$ cat config.mk
export PLATFORM = asap7
export DESIGN_NAME = mips_multicycle_control
export DESIGN_NICKNAME = d
export VERILOG_FILES = /design/src/rtl/mips_pkg.sv /design/src/rtl/mips_multicycle_control.sv
export SDC_FILE = /design/constraint.sdc
export NUM_CORES = 1
export LEC_CHECK = 0
export ABC_CLOCK_PERIOD_IN_PS = 190
export BUFFER_PORTS_ARGS = -buffer_cell BUFx2_ASAP7_75t_R
export CAP_MARGIN = 40
export CORE_MARGIN = 0.5
export CORE_UTILIZATION = 40
export CORNER = BC
export CTS_CLUSTER_DIAMETER = 15
export CTS_CLUSTER_SIZE = 10
export DETAILED_ROUTE_END_ITERATION = 10
export HOLD_SLACK_MARGIN = 3.0
export PLACE_DENSITY = 0.71
export SYNTH_ARGS = -nofsm -noshare
export SYNTH_HDL_FRONTEND = slang
export SYNTH_SLANG_ARGS = --single-unit
$ cat constraint.sdc
# times in ps, capacitances in fF
create_clock -name clk -period 190 [get_ports clk]
set_clock_uncertainty 20 [all_clocks]
set_input_delay 19 -clock clk [delete_from_list [all_inputs] [get_ports clk]]
set_output_delay 19 -clock clk [all_outputs]
set_load 1 [all_outputs]
$ cat src/rtl/mips_pkg.sv
// Shared definitions for the multicycle MIPS control path: opcodes, ALU op codes,
// datapath mux selects and the main-control state encoding.
package mips_pkg;

    localparam logic [5:0] OP_RTYPE = 6'b000000;
    localparam logic [5:0] OP_LW    = 6'b100011;
    localparam logic [5:0] OP_SW    = 6'b101011;
    localparam logic [5:0] OP_BEQ   = 6'b000100;
    localparam logic [5:0] OP_J     = 6'b000010;
    localparam logic [5:0] OP_ADDI  = 6'b001000;

    localparam logic [1:0] ALU_OP_ADD   = 2'b00;
    localparam logic [1:0] ALU_OP_SUB   = 2'b01;
    localparam logic [1:0] ALU_OP_FUNCT = 2'b10;

    localparam logic [1:0] SRC_B_REG       = 2'b00;
    localparam logic [1:0] SRC_B_FOUR      = 2'b01;
    localparam logic [1:0] SRC_B_IMM       = 2'b10;
    localparam logic [1:0] SRC_B_IMM_SHIFT = 2'b11;

    localparam logic [1:0] PC_SRC_ALU    = 2'b00;
    localparam logic [1:0] PC_SRC_ALUOUT = 2'b01;
    localparam logic [1:0] PC_SRC_JUMP   = 2'b10;

    typedef enum logic [3:0] {
        S_RESET     = 4'd0,
        S_FETCH     = 4'd1,
        S_DECODE    = 4'd2,
        S_MEM_ADDR  = 4'd3,
        S_MEM_READ  = 4'd4,
        S_MEM_WB    = 4'd5,
        S_MEM_WRITE = 4'd6,
        S_EXECUTE   = 4'd7,
        S_R_WB      = 4'd8,
        S_BRANCH    = 4'd9,
        S_JUMP      = 4'd10,
        S_ADDI_EXEC = 4'd11,
        S_ADDI_WB   = 4'd12
    } state_t;

endpackage

$ cat src/rtl/mips_multicycle_control.sv
// Multicycle MIPS main control FSM with req/ready memory stalls.
// Define ADDI_EN to add the addi instruction (ADDI_EXEC/ADDI_WB states).
module mips_multicycle_control
    import mips_pkg::*;
#(
    parameter int MEM_HANDSHAKE = 1
) (
    input  logic       clk,
    input  logic       rst_n,
    input  logic [5:0] opcode,
    input  logic       mem_ready,
    output logic       pc_write,
    output logic       pc_write_cond,
    output logic       i_or_d,
    output logic       mem_read,
    output logic       mem_write,
    output logic       ir_write,
    output logic       mem_to_reg,
    output logic       reg_dst,
    output logic       reg_write,
    output logic       alu_src_a,
    output logic [1:0] alu_src_b,
    output logic [1:0] alu_op,
    output logic [1:0] pc_source,
    output logic       illegal_op,
    output logic       instr_done,
    output logic [3:0] state_o
);

    state_t state;
    state_t next_state;
    logic   ready;

    // Without the handshake every memory access is treated as single-cycle.
    assign ready   = (MEM_HANDSHAKE != 0) ? mem_ready : 1'b1;
    assign state_o = state;

    always_ff @(posedge clk or negedge rst_n) begin
        if (!rst_n) begin
            state <= S_RESET;
        end else begin
            state <= next_state;
        end
    end

    always_comb begin
        next_state = S_FETCH;
        case (state)
            S_RESET:     next_state = S_FETCH;
            S_FETCH:     next_state = ready ? S_DECODE : S_FETCH;
            S_DECODE: begin
                case (opcode)
                    OP_RTYPE:     next_state = S_EXECUTE;
                    OP_LW, OP_SW: next_state = S_MEM_ADDR;
                    OP_BEQ:       next_state = S_BRANCH;
                    OP_J:         next_state = S_JUMP;
`ifdef ADDI_EN
                    OP_ADDI:      next_state = S_ADDI_EXEC;
`endif
                    default:      next_state = S_FETCH;
                endcase
            end
            S_MEM_ADDR: begin
                if (opcode == OP_LW) begin
                    next_state = S_MEM_READ;
                end else if (opcode == OP_SW) begin
                    next_state = S_MEM_WRITE;
                end else begin
                    next_state = S_FETCH;
                end
            end
            S_MEM_READ:  next_state = ready ? S_MEM_WB : S_MEM_READ;
            S_MEM_WB:    next_state = S_FETCH;
            S_MEM_WRITE: next_state = ready ? S_FETCH : S_MEM_WRITE;
            S_EXECUTE:   next_state = S_R_WB;
            S_R_WB:      next_state = S_FETCH;
            S_BRANCH:    next_state = S_FETCH;
            S_JUMP:      next_state = S_FETCH;
`ifdef ADDI_EN
            S_ADDI_EXEC: next_state = S_ADDI_WB;
            S_ADDI_WB:   next_state = S_FETCH;
`endif
            default:     next_state = S_FETCH;
        endcase
    end

    // Outputs follow the state register, so an async reset clears them at once;
    // only the fetch loads and the store/decode pulses look at live inputs.
    always_comb begin
        pc_write      = 1'b0;
        pc_write_cond = 1'b0;
        i_or_d        = 1'b0;
        mem_read      = 1'b0;
        mem_write     = 1'b0;
        ir_write      = 1'b0;
        mem_to_reg    = 1'b0;
        reg_dst       = 1'b0;
        reg_write     = 1'b0;
        alu_src_a     = 1'b0;
        alu_src_b     = SRC_B_REG;
        alu_op        = ALU_OP_ADD;
        pc_source     = PC_SRC_ALU;
        illegal_op    = 1'b0;
        instr_done    = 1'b0;
        case (state)
            S_FETCH: begin
                mem_read  = 1'b1;
                alu_src_b = SRC_B_FOUR;
                ir_write  = ready;
                pc_write  = ready;
            end
            S_DECODE: begin
                alu_src_b = SRC_B_IMM_SHIFT;
                case (opcode)
                    OP_RTYPE, OP_LW, OP_SW, OP_BEQ, OP_J: illegal_op = 1'b0;
`ifdef ADDI_EN
                    OP_ADDI: illegal_op = 1'b0;
`endif
                    default: illegal_op = 1'b1;
                endcase
            end
            S_MEM_ADDR: begin
                alu_src_a = 1'b1;
                alu_src_b = SRC_B_IMM;
            end
            S_MEM_READ: begin
                mem_read = 1'b1;
                i_or_d   = 1'b1;
            end
            S_MEM_WB: begin
                reg_write  = 1'b1;
                mem_to_reg = 1'b1;
                instr_done = 1'b1;
            end
            S_MEM_WRITE: begin
                mem_write  = 1'b1;
                i_or_d     = 1'b1;
                instr_done = ready;
            end
            S_EXECUTE: begin
                alu_src_a = 1'b1;
                alu_op    = ALU_OP_FUNCT;
            end
            S_R_WB: begin
                reg_write  = 1'b1;
                reg_dst    = 1'b1;
                instr_done = 1'b1;
            end
            S_BRANCH: begin
                alu_src_a     = 1'b1;
                alu_op        = ALU_OP_SUB;
                pc_write_cond = 1'b1;
                pc_source     = PC_SRC_ALUOUT;
                instr_done    = 1'b1;
            end
            S_JUMP: begin
                pc_write   = 1'b1;
                pc_source  = PC_SRC_JUMP;
                instr_done = 1'b1;
            end
`ifdef ADDI_EN
            S_ADDI_EXEC: begin
                alu_src_a = 1'b1;
                alu_src_b = SRC_B_IMM;
            end
            S_ADDI_WB: begin
                reg_write  = 1'b1;
                instr_done = 1'b1;
            end
`endif
            default: begin
                pc_write = 1'b0;
            end
        endcase
    end

endmodule

==> impl_metrics.yaml, run 1 <==
placed_design:
  pre_cts_ws_ps: 15.1
  portBuffers: 30
  gp_congestion: 0.487
  placed_cell_area_sq_um: 10.8
  hpwl_microns: 141
worst_hold_path:
  hp-class: "in -> reg"
layout:
  fillers: 108
  multi_input_area_sq_um: 4.88
  final_cell_area_sq_um: 12.4
  drive_gt1_share_pct: 68.4
  diodes: 0
  largest_register_ffs: 4
  finalNetCount: 128
  syn_to_final_growth_pct: 62.6
  regArea_sq_um: 1.52
critical_path:
  criticalPathCategory: "reg -> out"
  arrival_ps: 161
  crit_path_end_kind: "output port"
  startpoint_type: "register"
  worstPathRequired_ps: 151
  path_max_fanout: 6
clock_network:
  clock_path_buffers: 2
  numCtsBuffers: 3
  root_buffer: "BUFx2"
  insertion_delay_ps: 25
  cts_tree: "built"
  htreeDepth: 1
  clkSlewWorstSetupHoldPaths_ps: 7
  cts_sinks: 4
sta:
  drv_slew: 0
  slew_headroom_pct: 87.1
  final-setup-viol-count: 6
  rsz0062_at_grt: "true"
  final.setup.tns_ps: -36.4
  setup_slack_ps: -9.56
  clock.fmax_ghz: 5.01
  worst_slew_pin_slew_ps: 41.3
  period_share_pct: 105
  hold_viol_final: 0
  fin_crit_ps: 200
global_route:
  grt_overflow: 0
  grt_start_max_net_pins: 13
  track_usage_pct: 8.34
  grt_pass1_wl_microns: 303
  grt_pass1_vias: 757
synthesis:
  yosysWarnings: 1
  synth_top_area_share_pct: 19.9
  yosys-top-cells-area: "DFFASRHQNx1 (20%), AND2x2 (11%), AND3x1 (9.2%)"
  yosysSeqAreaShare_pct: 19.9
  synth_cell_types: 26
  avgSynthCellArea_sq_um: 0.110
  synth_cells: 69
  ys_ff_latch: 4
  netlist.top_cell.by_area: "DFFASRHQNx1"
  synthesis.area_sq_um: 7.61
drt:
  wl_microns: 177
  num_vias: 852
  drc: 0
  wl_per_cell_microns: 1.19
  drt_iter0_markers: 11
  drt_pass1_iterations: 5
  vias_per_cell: 5.72
  antenna_left: 0
run_status:
  violations: "setup timing"
  status: "finished, violations left"
die:
  die_h_microns: 5.36
  start_util_pct: 40.8
  core_sq_um: 18.7
  dieArea_sq_um: 28.7
  io_pins: 31
  die_x_microns: 5.36
  num_rows: 16
power:
  leakage_nw: 8.74
  ir_drop_v: 0.00634
  power_density_nw_per_um2: 24600
job:
  cap_violations: 0
-- path summary, 6_finish.rpt --
kind,from,to,slack (ps),cells after the start
max in group asynchronous,rst_n,state_o[1],124,5
min in group asynchronous,rst_n,state_o[0],14,5
worst max-delay path,state_o[2],illegal_op,-10,4
worst min-delay path,opcode[2],state_o[2],9,4
worst min register to register,state_o[1],state_o[3],56,3
worst max register to register,state_o[2],state_o[1],10,5
-- cells by family (layout without fill, tap and decap cells) --
family                 after synthesis  in the layout  synth area share (%)
XOR/XNOR                             2              2                  4.21
buffers and inverters               17             62                  16.1
other                                1              4                 0.575
AO/OA/AOI/OAI                       13             13                  20.3
AND/OR/NAND/NOR                     32             32                  38.9
flip-flops                           4              4                  19.9
-- cell usage in the layout (no fill, tap or decap), drive strengths merged --
master	synthesis	final
BUF	6	51
INV	11	11
AND2	10	10
AND3	9	9
AO21	4	4
DFFASRHQN	4	4
TIEHI	1	4
OR3	4	4
AND4	3	3
AO32	3	3
OA211	3	3
XOR2	2	2
OR2	2	2
OR4	1	1
NAND2	1	1
NOR2	1	1
AND5	1	1
OA21	1	1
AO211	1	1
AO221	1	1
-- timing repair --
action / CTS / global route
cloned: 0 / 0
pin swaps: 4 / 0
hold buffers: 5 / 0
hold endpoints to repair: 5 / 0
setup buffers: 3 / 4
gates resized for setup: 9 / 2
setup endpoints to repair: 6 / 9
-- worst max-delay path, cell delays in order (launching register included) --
cell	delay [ps]
DFFASRHQNx1	54
BUFx3	22
AND4x2	28
AND3x1	19
BUFx3	13
-- final cells by class --
class | instances | share of cell area, %
inverters | 11 | 5.06
flip-flops and latches | 4 | 12.2
tie cells | 4 | 1.41
repair buffers | 48 | 32.5
multi-input cells | 47 | 39.5
clock buffers | 3 | 1.77
well taps | 32 | 7.54
-- layer usage --
| metal | wire [microns] | track usage (%) | up-vias |
|---|---|---|---|
| M5 | 11 | 4.27 | 0 |
| M7 | 0 | 0 | - |
| M6 | 0 | 0 | 0 |
| M4 | 17 | 1.98 | 18 |
| M2 | 56 | 16.2 | 433 |
| M1 | - | - | 330 |
| M3 | 92 | 18.0 | 71 |
-- power breakdown --
part | internal [mW] | switching (mW) | total [mW]
logic | 0.136 | 0.0954 | 0.231
registers | 0.0345 | 0.00609 | 0.0406
clock network | 0.0207 | 0.0120 | 0.0328
total | 0.191 | 0.114 | 0.304
-- per-stage QoR --
stage | hold slack [ps] | instances | util (%) | power [mW]
3_3_place_gp | -3.85 | 134 | 57.8 | 0.242
2_1_floorplan | -17.9 | 72 | - | 0.188
3_5_place_dp | -3.36 | 134 | 57.8 | 0.243
6_report | 9.36 | 149 | 66.3 | 0.304
4_1_cts | 8.92 | 145 | 64.0 | 0.295
5_1_grt | 9.95 | 149 | 66.3 | 0.317
-- cells in the mapped netlist (all sizes together) --
| cell type | number |
|---|---|
| DFFASRHQN | 4 |
| AO221 | 1 |
| INV | 11 |
| TIEHI | 1 |
| NAND2 | 1 |
| XOR2 | 2 |
| AND4 | 3 |
| OR4 | 1 |
| AO21 | 4 |
| AND5 | 1 |
| BUF | 6 |
| OA21 | 1 |
| OA211 | 3 |
| NOR2 | 1 |
| OR3 | 4 |
| AO32 | 3 |
| OR2 | 2 |
| AO211 | 1 |
| AND3 | 9 |
| AND2 | 10 |
(Power assumes the default switching activity.)
==> run 2, diff against run 1 <==
Settings changed: SETUP_SLACK_MARGIN set to 30.0.
==> impl_metrics.yaml, run 2 (synthesized netlist as in run 1, its figures left out) <==
run_status:
  status: "finished, violations left"
  violations: "setup timing"
layout:
  layout_commonest_cell: "BUFx3"
  drive_gt1_share_pct: 70.4
  final_cell_area_sq_um: 14.2
  diodes: 0
  syn_to_final_growth_pct: 86.6
  layout_common_cells: "BUFx3 (23), BUFx2 (20), BUFx6f (16)"
  largest_register_ffs: 4
  fillers: 94
  finalNetCount: 136
die:
  num_rows: 16
  dieArea_sq_um: 28.7
  core_sq_um: 18.7
  io_pins: 31
  die_x_microns: 5.36
  start_util_pct: 40.8
  die_h_microns: 5.36
clock_network:
  numCtsBuffers: 3
  htreeDepth: 1
  clkSlewWorstSetupHoldPaths_ps: 7
  cts_sinks: 4
  clock_path_buffers: 2
  cts_tree: "built"
  root_buffer: "BUFx2"
  insertion_delay_ps: 26
global_route:
  grt_start_max_net_pins: 9
  grt_overflow: 0
  track_usage_pct: 7.96
  grt_pass1_wl_microns: 302
  grt_pass1_vias: 809
critical_path:
  critPathMaxStageDelay_ps: 53
  worstPathRequired_ps: 151
  path_max_fanout: 5
  crit_chain: "INVx2, AND2x4, AND3x1, OR2x2, BUFx3"
  reg2reg_from: "state_o[3]"
  endpoint: "pc_write"
  startpoint_type: "register"
  cp_num_buf_inv: 2
  crit_start: "state_o[3]"
  crit_path_end_kind: "output port"
  rr_worst_depth: 5
  path_depth: 5
  r2r_setup_slack_ps: 6
  criticalPathCategory: "reg -> out"
  worstReg2RegEnd: "state_o[0]"
  crit_path_top_delay_cell: "DFFASRHQNx1"
  cpLargestDelayFamily: "simple AND/OR/NAND/NOR gates"
  arrival_ps: 159
sta:
  final-setup-viol-count: 7
  fin_crit_ps: 198
  drv_slew: 0
  slew_headroom_pct: 88.0
  worst_slew_pin_slew_ps: 38.5
  fin_hold_ws_ps: 10.5
  clock.fmax_ghz: 5.05
  setup_slack_ps: -8.15
  hold_viol_final: 0
  final.setup.tns_ps: -36.1
  period_share_pct: 104
  rsz0062_at_grt: "true"
drt:
  vias_per_cell: 5.71
  drt_iter0_markers: 28
  antenna_left: 0
  drt_pass1_iterations: 2
  wl_per_cell_microns: 1.36
  drc: 0
  wl_microns: 213
  num_vias: 897
power:
  pwr-share-clk_pct: 9.2
  switching_share_pct: 35.4
  intPower_uw: 237
  p_sw_uw: 130
  leakage_nw: 11.3
  totalPowerFinal_uw: 367
  p_comb_share_pct: 79.8
  power_frac_seq_pct: 11.0
  power_density_nw_per_um2: 25800
  ir_drop_v: 0.00822
worst_hold_path:
  hp-class: "in -> reg"
placed_design:
  portBuffers: 30
  placed_cell_area_sq_um: 10.7
  gp_congestion: 0.494
  hpwl_microns: 136
job:
  cap_violations: 0
-- run 2: per-stage QoR --
| stage | utilization, % | cells | worst slack, ps |
|---|---|---|---|
| floorplan | - | 72 | 19.5 |
| global placement | 57.3 | 133 | 10.1 |
| detailed placement | 57.3 | 133 | 11.7 |
| CTS | 66.7 | 149 | -9.72 |
| global route | 76.1 | 157 | -13.3 |
| finish | 76.1 | 157 | -8.15 |
-- run 2: worst min path at each step --
stage | start | slack [ps] | cells after the start | end
global placement | rst_n | -4 | 1 | state_o[0]
CTS | opcode[1] | 10 | 4 | state_o[2]
global route | opcode[1] | 11 | 4 | state_o[2]
finish | opcode[1] | 10 | 4 | state_o[2]
detailed placement | rst_n | -3 | 1 | state_o[0]
floorplan | rst_n | -18 | 0 | state_o[0]
-- run 2: power groups by stage --
stage	Sequential (mW)	Combinational (mW)	Clock [mW]
after floorplan	0.0419	0.146	0
after global placement	0.0396	0.198	0
after detailed placement	0.0398	0.197	0
after CTS	0.0411	0.253	0.0328
after global routing	0.0408	0.301	0.0352
final	0.0405	0.292	0.0336
-- run 2: area by class of cell --
class | instances | area [sq um] | area share (%)
clock buffers | 3 | 0.219 | 1.54
repair buffers | 56 | 5.58 | 39.3
inverters | 11 | 0.656 | 4.62
tie cells | 4 | 0.175 | 1.23
multi-input cells | 47 | 5.12 | 36.0
flip-flops and latches | 4 | 1.52 | 10.7
well taps | 32 | 0.933 | 6.57
-- run 2: tightest hold or removal path, cell delays in order --
cell,delay (ps)
BUFx2,10
BUFx2,14
INVx1,8
AO21x1,15
-- run 2: layer usage --
layer  track usage [%]  vias up  share of wire, %  wire [microns]
M7                   0        -                 0               0
M6                   0        0                 0               0
M5                2.53        0               4.2               9
M4                2.29       19               8.9              19
M3                17.5       76                53             112
M2                16.1      456                33              71
M1                   -      346                 -               -
-- run 2: what timing repair did --
| action | in CTS | in global routing |
|---|---|---|
| setup endpoints to repair | 23 | 25 |
| resized for setup | 19 | 26 |
| setup buffers | 8 | 8 |
| hold buffers | 5 | 0 |
| endpoints found under the hold margin | 5 | 0 |
| pin swaps | 11 | 9 |
